**src/rtl/cpu_sequencer.sv**
```systemverilog
// Multi-cycle fetch/decode/execute/memory/writeback sequencer; owns PC and IR.
// Latency: 4 cycles per ALU/branch/jump, 5 per load/store, plus 1 per memory wait cycle.
// Backpressure: holds imem_req/dmem_req until the matching ready; FETCH may time out into a sticky FAULT.
//
// Ports:
//   clk, rst                       core clock, synchronous active-high reset
//   imem_req/addr/ready/rdata      instruction fetch handshake (addr = pc)
//   instruction, pc                IR to the decoder, current PC
//   dec_*                          static decoder outputs for the instruction in IR
//   alu_rd_result, alu_pc_result   branch compare value and branch/jump target
//   dmem_req/we/ready              data access handshake
//   reg_wren                       one-cycle register-file write strobe
//   busy, fault                    sequencer activity, sticky fetch-timeout flag
//   cycle_count, instret_count     only when SEQUENCER_PERF_COUNTERS_EN is defined
module cpu_sequencer #(
  parameter logic [31:0] RESET_PC     = 32'h0000_0000,
  parameter int unsigned IMEM_TIMEOUT = 16
) (
  input  logic        clk,
  input  logic        rst,
  output logic        imem_req,
  output logic [31:0] imem_addr,
  input  logic        imem_ready,
  input  logic [31:0] imem_rdata,
  output logic [31:0] instruction,
  output logic [31:0] pc,
  input  logic        dec_reg_wren,
  input  logic        dec_ram_wren,
  input  logic        dec_reg_write_data_src,
  input  logic [1:0]  dec_next_pc_src,
  input  logic [31:0] alu_rd_result,
  input  logic [31:0] alu_pc_result,
  output logic        dmem_req,
  output logic        dmem_we,
  input  logic        dmem_ready,
  output logic        reg_wren,
  output logic        busy,
  output logic        fault
`ifdef SEQUENCER_PERF_COUNTERS_EN
  ,
  output logic [63:0] cycle_count,
  output logic [63:0] instret_count
`endif
);

  localparam logic [31:0] NOP = 32'h0000_0013;

  typedef enum logic [2:0] {
    S_FETCH,
    S_DECODE,
    S_EXECUTE,
    S_MEMORY,
    S_WRITEBACK,
    S_FAULT
  } state_t;

  state_t      state;
  logic [31:0] pc_q;
  logic [31:0] ir_q;
  logic [31:0] wait_cnt;
  logic        fault_q;
  logic        taken;

  // Branch resolution from the decoder's next-PC select and the ALU compare value.
  always_comb begin
    taken = 1'b0;
    case (dec_next_pc_src)
      2'd0:    taken = 1'b0;
      2'd1:    taken = 1'b1;
      2'd2:    taken = (alu_rd_result == 32'd0);
      default: taken = (alu_rd_result != 32'd0);
    endcase
  end

  always_ff @(posedge clk) begin
    if (rst) begin
      state    <= S_FETCH;
      pc_q     <= RESET_PC;
      ir_q     <= NOP;
      wait_cnt <= 32'd0;
      fault_q  <= 1'b0;
    end else begin
      case (state)
        S_FETCH: begin
          if (imem_ready) begin
            ir_q     <= imem_rdata;
            wait_cnt <= 32'd0;
            state    <= S_DECODE;
          end else if ((IMEM_TIMEOUT != 0) && (wait_cnt == IMEM_TIMEOUT - 1)) begin
            // This is the IMEM_TIMEOUT-th consecutive non-ready cycle.
            fault_q <= 1'b1;
            state   <= S_FAULT;
          end else begin
            wait_cnt <= wait_cnt + 32'd1;
          end
        end
        S_DECODE:  state <= S_EXECUTE;
        S_EXECUTE: state <= (dec_ram_wren || dec_reg_write_data_src) ? S_MEMORY : S_WRITEBACK;
        S_MEMORY: begin
          if (dmem_ready) begin
            state <= S_WRITEBACK;
          end
        end
        S_WRITEBACK: begin
          // Targets are forced word-aligned; sequential PC wraps naturally at 32 bits.
          pc_q  <= taken ? {alu_pc_result[31:2], 2'b00} : pc_q + 32'd4;
          state <= S_FETCH;
        end
        S_FAULT: state <= S_FAULT;
        default: state <= S_FAULT;
      endcase
    end
  end

  // Request/strobe outputs decode from state; gating with rst drops them
  // in the very cycle reset is applied so an in-flight access is abandoned.
  assign imem_req    = (state == S_FETCH) && !rst;
  assign imem_addr   = pc_q;
  assign instruction = ir_q;
  assign pc          = pc_q;
  assign dmem_req    = (state == S_MEMORY) && !rst;
  assign dmem_we     = dmem_req && dec_ram_wren;
  assign reg_wren    = (state == S_WRITEBACK) && dec_reg_wren && !rst;
  assign busy        = (state != S_FETCH);
  assign fault       = fault_q;

`ifdef SEQUENCER_PERF_COUNTERS_EN
  always_ff @(posedge clk) begin
    if (rst) begin
      cycle_count   <= 64'd0;
      instret_count <= 64'd0;
    end else begin
      if (state != S_FAULT) begin
        cycle_count <= cycle_count + 64'd1;
      end
      if (state == S_WRITEBACK) begin
        instret_count <= instret_count + 64'd1;
      end
    end
  end
`else
  // Performance counters are not built in this configuration.
`endif

endmodule

```
**config.mk**
```make
export PLATFORM = asap7
export DESIGN_NAME = cpu_sequencer
export DESIGN_NICKNAME = d
export VERILOG_FILES = /design/src/rtl/cpu_sequencer.sv
export SDC_FILE = /design/constraint.sdc
export NUM_CORES = 1
export LEC_CHECK = 0
export ABC_AREA = 1
export BUFFER_PORTS_ARGS = -buffer_cell BUFx4_ASAP7_75t_R
export CAP_MARGIN = 5
export CORE_ASPECT_RATIO = 0.6
export CORE_MARGIN = 1
export CORE_UTILIZATION = 45
export CORNER = WC
export DETAILED_ROUTE_END_ITERATION = 12
export PLACE_DENSITY = 0.7
export SLEW_MARGIN = 5
export SYNTH_ARGS = -nofsm -noshare
export SYNTH_HDL_FRONTEND = slang
export SYNTH_SLANG_ARGS = --single-unit
```
**constraint.sdc**
```tcl
# times in ps, capacitances in fF
create_clock -name clk -period 1135 [get_ports clk]
set_input_delay 0 -clock clk [delete_from_list [all_inputs] [get_ports clk]]
set_output_delay 0 -clock clk [all_outputs]
set_load 2 [all_outputs]
```
==> Word-level counts from Yosys, hierarchy flattened <==
Cells that the tools add are included.
{ "totals": {"regBits": 100, "latch_bits": 0, "ram_bits": 0, "romBits": 0, "inputBits": 105, "output_inout_bits": 102, "elab_cells": 43, "n_memories": 0} }
{ "op_classes": {"addsub": 2, "mul": 0, "div_mod_pow": 0, "n_lt_le_gt_ge": 0, "eq_ne": 10, "shifts": 0, "mux": 9, "bitwise_logic": 1, "reduce_logical": 16} }
{ "ops": {"columns": ["op", "n"], "rows": [
  ["$mux W32", 3],
  ["$add A32 B1 Y32 const B", 1],
  ["$add A32 B3 Y32 const B", 1],
  ["$eq A32 B4 Y1 const B", 1],
  ["$logic_not A32 Y1", 1],
  ["$reduce_bool A32 Y1", 1],
  ["$pmux W3 S5", 1],
  ["$mux W3", 4],
  ["$eq A3 B2 Y1 const B", 2],
  ["$reduce_and A2 Y1", 3],
  ["$logic_and A1 B1 Y1", 5],
  ["$ne A2 B2 Y1 const B", 2],
  ["$eq A3 B1 Y1 const B", 1],
  ["$eq A3 B3 Y1 const B", 1],
  ["$logic_not A3 Y1", 1],
  ["$ne A3 B3 Y1 const B", 1],
  ["$pmux W1 S3", 1],
  ["$reduce_and A3 Y1", 1],
  ["$reduce_bool A3 Y1", 1],
  ["$eq A2 B1 Y1 const B", 1],
  ["$eq A2 B2 Y1 const B", 1],
  ["$logic_not A2 Y1", 1],
  ["$logic_not A1 Y1", 1],
  ["$logic_or A1 B1 Y1", 1],
  ["$not A1 Y1", 1]
]} }

==> Depth between registers and ports, before layout <==
{ "depth": {"depth_word": 4, "mapped_depth": 12, "ltp_nobuf": 11} }

==> Worst setup path after synthesis <==
OpenSTA, ideal clock, no wires.
{ "synth_timing": {"path_kind": "register to register", "from": "reg wait_cnt[0]", "to": "reg wait_cnt[14]", "arrival_time_ps": 418.2, "path_slack_ps": 686.9, "path_stages_with_launch": 11, "path_buffers": 0, "synth_period_minus_slack_ps": 448.1, "cell_sequence": "DFFHQNx1 NOR2x2 NAND2x2 NOR2x1 NAND2x2 INVx1 NAND2x1 AND2x2 OA21x2 NAND2x1 AOI21x1"} }
{ "synth_via": {"elab_chain_cells": 3, "word_cells_on_any_way": 6, "classes_between": "1 x add/sub; 2 x eq/ne; 2 x mux; 1 x reduce/logical"} }
{ "synth_rtl": {"columns": ["item", "line_no", "text"], "rows": [
  ["start: declaration", "60", "logic [31:0] wait_cnt;"],
  ["start signal: assignment", "94", "wait_cnt <= wait_cnt + 32'd1;"],
  ["$add A32 B1 Y32 or $eq A32 B4 Y1 (tied branches)", "94, 89", null],
  ["$mux W32 or $ne A2 B2 Y1 (tied branches)", null, null],
  ["$mux W32 or $reduce_and A2 Y1 (tied branches)", null, null]
]} }
Parallel ways exist; a longest one is shown, timed or not. The select of a mux whose other input is x is not followed.
A chain may end at the register's enable or synchronous reset.

==> Worst setup path after layout <==
{ "layout_timing": {"from": "reg state[1]", "to": "reg wait_cnt[9]"} }
{ "layout_via": {"elab_chain_cells": 2} }
{ "layout_rtl": {"columns": ["item", "line_no", "text"], "rows": [
  ["start: declaration", "57", "state_t state;"],
  ["start signal: assignment", "98", "S_EXECUTE: state <= (dec_ram_wren || dec_reg_write_data_src) ? S_MEMORY : S_WRITEBACK;"],
  ["$logic_not A3 Y1", "83", "case (state)"],
  ["$reduce_and A2 Y1 (no line)", null, null]
]} }
Every way passes these cells.

==> flow_metrics.py <==
metrics = {
    "outcome": {
        "outcome": "completed",
    },
    "final_layout": {
        "multi_input_comb_area_um2": 69.30,
        "area_growth_syn_to_layout_pct": 31.21,
        "diodes_inserted": 0,
        "nFillCells": 1283,
        "layout-drive-gt1-share": 0.3995,
        "final_cells": 1407,
        "nNetsFinal": 1419,
        "area.sequential_um2": 28.58,
        "layout.cell_area.non_filler_um2": 145.0,
        "finish.utilization": 0.6045,
    },
    "sta": {
        "clock_skew_ps": 9.393,
        "min_period_ps": 717.4,
        "timing.final.hold_violations": 0,
        "tns_ps": 0,
        "fin_crit_sh": 0.6320,
        "slew_headroom": 0.1810,
        "fin_hold_ws_ps": 4.829,
        "timing.fmax_mhz": 1394,
        "maxSlewViolCount": 0,
        "rsz0062_at_grt": "no",
        "finalSetupViolCount": 0,
        "timing_worst_slew_pin_value_ps": 262.1,
    },
    "clock_network": {
        "clock_tree.buffer_depth": 2,
        "clk_root_buffer_cell": "BUFx4_ASAP7_75t_R",
        "clk-insertion-delay-late_ps": 104,
        "cts_made_buffers": 9,
        "clkTransAtPathRegs_ps": 53,
        "clock_sink_total": 98,
        "post_cts_resized": 0,
        "cts_tree": "done",
        "htree_levels": 3,
    },
    "detailed_routing": {
        "vias": 9447,
        "post_drt_via_cell_ratio": 6.714,
        "final_antenna_net_count": 0,
        "routed_wl_um": 2744,
        "avgRoutedWirePerCell_um": 1.950,
        "drc_errors": 0,
        "drt_first_iter_violations": 111,
        "drt_pass_1_iters": 3,
    },
    "setup_path": {
        "worst-setup-path-type": "register to register",
        "worst_setup_path_start_kind": "register",
        "path_cells": "NAND2x1 -> NOR2x1 -> AND2x2 -> INVx3 -> BUFx2 -> NAND3x1 -> AOI21x1 -> BUFx2",
        "critPathMaxFanout": 39,
        "worst-path-buf-inv": 3,
        "arrival_time_of_data_at_the_critical_path_endpoint_ps": 819,
        "startpoint": "state[1]",
        "end_kind": "register",
        "r2r_start": "state[1]",
        "critical-path-top-delay-family": "buffers and inverters",
        "highest_delay_cell_along_the_critical_path": "BUFx2_ASAP7_75t_R",
        "slowest_delay_ps": 126,
        "critical-path-top-cell-by-count": "BUFx2_ASAP7_75t_R",
        "cp.required_ps": 1237,
    },
    "placement": {
        "port_buffers": 200,
        "dp.final_hpwl_um": 1971,
        "place.detailed.instances": 1211,
        "placement.cell_area_um2": 128.7,
        "globalplace.congestion": 0.5551,
    },
    "global_route": {
        "grt_pass1_vias": 8810,
        "globalRouteOverflowTotal": 0,
        "grt_util_all_layers": 0.1067,
        "grt_start_max_net_pins": 44,
        "grt_pass1_wl_um": 4356,
    },
    "synth": {
        "yosysWarnings": 1,
        "synthDominantCellAreaShare": 0.2585,
        "synth.area.top_cells": "DFFHQNx1_ASAP7_75t_R (26%), AOI21x1_ASAP7_75t_R (13%), NAND2x1_ASAP7_75t_R (11%), NOR2x1_ASAP7_75t_R (7.8%), INVx1_ASAP7_75t_R (6.2%)",
        "synth.avg_cell_area_um2": 0.1121,
        "synth_common_cells": "INVx1_ASAP7_75t_R (157), NAND2x1_ASAP7_75t_R (135), AOI21x1_ASAP7_75t_R (122)",
        "most_instantiated_library_cell_after_synthesis": "INVx1_ASAP7_75t_R",
        "syn-instance-count": 986,
        "synthDistinctLibCells": 28,
        "yosys.area.top_type": "DFFHQNx1_ASAP7_75t_R",
        "synth.ff_latch_count": 98,
        "synth-seq-area-share": 0.2585,
        "synth-async-reset-ratio": 0,
        "cell_area_after_technology_mapping_um2": 110.5,
        "yosys_most_used_dff": "DFFHQNx1_ASAP7_75t_R",
    },
    "floorplanning": {
        "core_area_um2": 239.9,
        "die_footprint_um2": 314.3,
        "die-height_um": 14.14,
        "floorplan.rows": 44,
        "io-pin-count": 207,
        "initial_core_util": 0.4607,
        "dieWidth_um": 22.23,
    },
    "power_and_ir_drop": {
        "net_switching_component_of_the_power_uw": 141.8,
        "power.share.combinational": 0.508,
        "power_density_nw_per_um2": 2460,
        "portion_of_total_power_attributed_to_sequential_cells": 0.319,
        "vdd_ir_drop_max_mv": 1.788,
        "p_clk_frac": 0.173,
        "net_switching_fraction_of_the_power": 0.3975,
        "intPower_uw": 213.0,
        "power.leakage_uw": 1.981,
    },
    "worst_hold_path": {
        "hold_path.startpoint": "dec_next_pc_src[0]",
        "worst_hold_path_type": "primary input to register",
    },
    "job": {
        "cap_violations": 0,
    },
}
[worst reg2reg max path, stage delays in order (launching register included)]
cell	delay, ps
DFFHQNx1_ASAP7_75t_R	101
NAND2x1_ASAP7_75t_R	33
NOR2x1_ASAP7_75t_R	50
AND2x2_ASAP7_75t_R	123
INVx3_ASAP7_75t_R	134
BUFx2_ASAP7_75t_R	129
NAND3x1_ASAP7_75t_R	82
AOI21x1_ASAP7_75t_R	26
BUFx2_ASAP7_75t_R	39
[layout make-up]
cell class | count | share of cell area
multi-input combinational | 655 | 0.4778
tap | 88 | 0.01769
clock buffer | 11 | 0.01237
sequential | 98 | 0.1970
timing repair buffer | 389 | 0.2362
inverter | 157 | 0.04775
tie | 4 | 0.001206
clock inverter | 5 | 0.009953
[logic make-up (layout without fill, tap and decap cells)]
kind of cell	Yosys count	after routing	share of synthesized area
compound gates	267	267	0.2684
xor+xnor	20	20	0.02902
buf+inv	232	562	0.1141
flops	98	98	0.2585
other cells	1	4	0.0003957
simple gates	368	368	0.3295
[power groups by stage]
stage               Combinational (uW)  Sequential, uW  Clock, uW
global route                       189             115       64.9
CTS                                180             114       62.7
finish                             181             114       61.8
detailed placement                 163             118          0
floorplan                          124             116          0
global placement                   163             117          0
[worst paths after layout]
| check | endpoint | slack (ps) | cells past startpoint |
|---|---|---|---|
| worst min register to register | wait_cnt[5] | 87 | 1 |
| worst min-delay path | imem_addr[31] | 5 | 6 |
| worst max register to register | wait_cnt[9] | 418 | 8 |
| worst max-delay path | wait_cnt[9] | 418 | 8 |
[state kept, by name (all words and copies together), names as in the netlist]
signal       count
imem_addr       30
wait_cnt        32
instruction     32
fault            1
state            3
[cells in the final DEF, fill, tap and decap left out]
master                      n
BUFx4_ASAP7_75t_R         209
BUFx2_ASAP7_75t_R         187
INVx1_ASAP7_75t_R         154
NAND2x1_ASAP7_75t_R       135
AOI21x1_ASAP7_75t_R       122
NOR2x1_ASAP7_75t_R         99
DFFHQNx1_ASAP7_75t_R       98
OA21x2_ASAP7_75t_R         64
OAI21x1_ASAP7_75t_R        57
NAND3x1_ASAP7_75t_R        42
AND3x1_ASAP7_75t_R         31
AND2x2_ASAP7_75t_R         22
AO21x1_ASAP7_75t_R         21
XOR2x2_ASAP7_75t_R         19
NOR3x1_ASAP7_75t_R         10
AND4x1_ASAP7_75t_R          8
OR2x2_ASAP7_75t_R           7
OR3x1_ASAP7_75t_R           7
TIELOx1_ASAP7_75t_R         4
NAND2x2_ASAP7_75t_R         3
INVx2_ASAP7_75t_R           2
NOR2x2_ASAP7_75t_R          2
INVx3_ASAP7_75t_R           2
OR4x1_ASAP7_75t_R           2
CKINVDCx6p67_ASAP7_75t_R    2
BUFx24_ASAP7_75t_R          2
OA211x2_ASAP7_75t_R         1
XNOR2x2_ASAP7_75t_R         1
AO22x1_ASAP7_75t_R          1
AOI211x1_ASAP7_75t_R        1
CKINVDCx8_ASAP7_75t_R       1
CKINVDCx10_ASAP7_75t_R      1
BUFx3_ASAP7_75t_R           1
BUFx5_ASAP7_75t_R           1
[stage by stage]
step	power [uW]	setup WS (ps)
after floorplan	240.1	686.9
after global placement	280.3	475.8
after detailed placement	281.1	470.3
after CTS	356.7	432.3
after global routing	368.6	395.2
final	356.8	417.6
[metal layers]
layer	part of all wire	up-vias	wire length [um]	track usage
M5	0.036	0	98	0.02179
M6	0	0	0	0
M2	0.45	4963	1227	0.2809
M7	0	-	0	0
M4	0.11	128	308	0.03821
M1	-	3760	-	-
M3	0.40	596	1108	0.1798
[timing repair]
action,4_1_cts,5_1_grt
endpoints found under the hold margin,80,0
setup buffers,0,0
hold buffers,180,0
No activity file was read; power rests on OpenSTA's default activity.
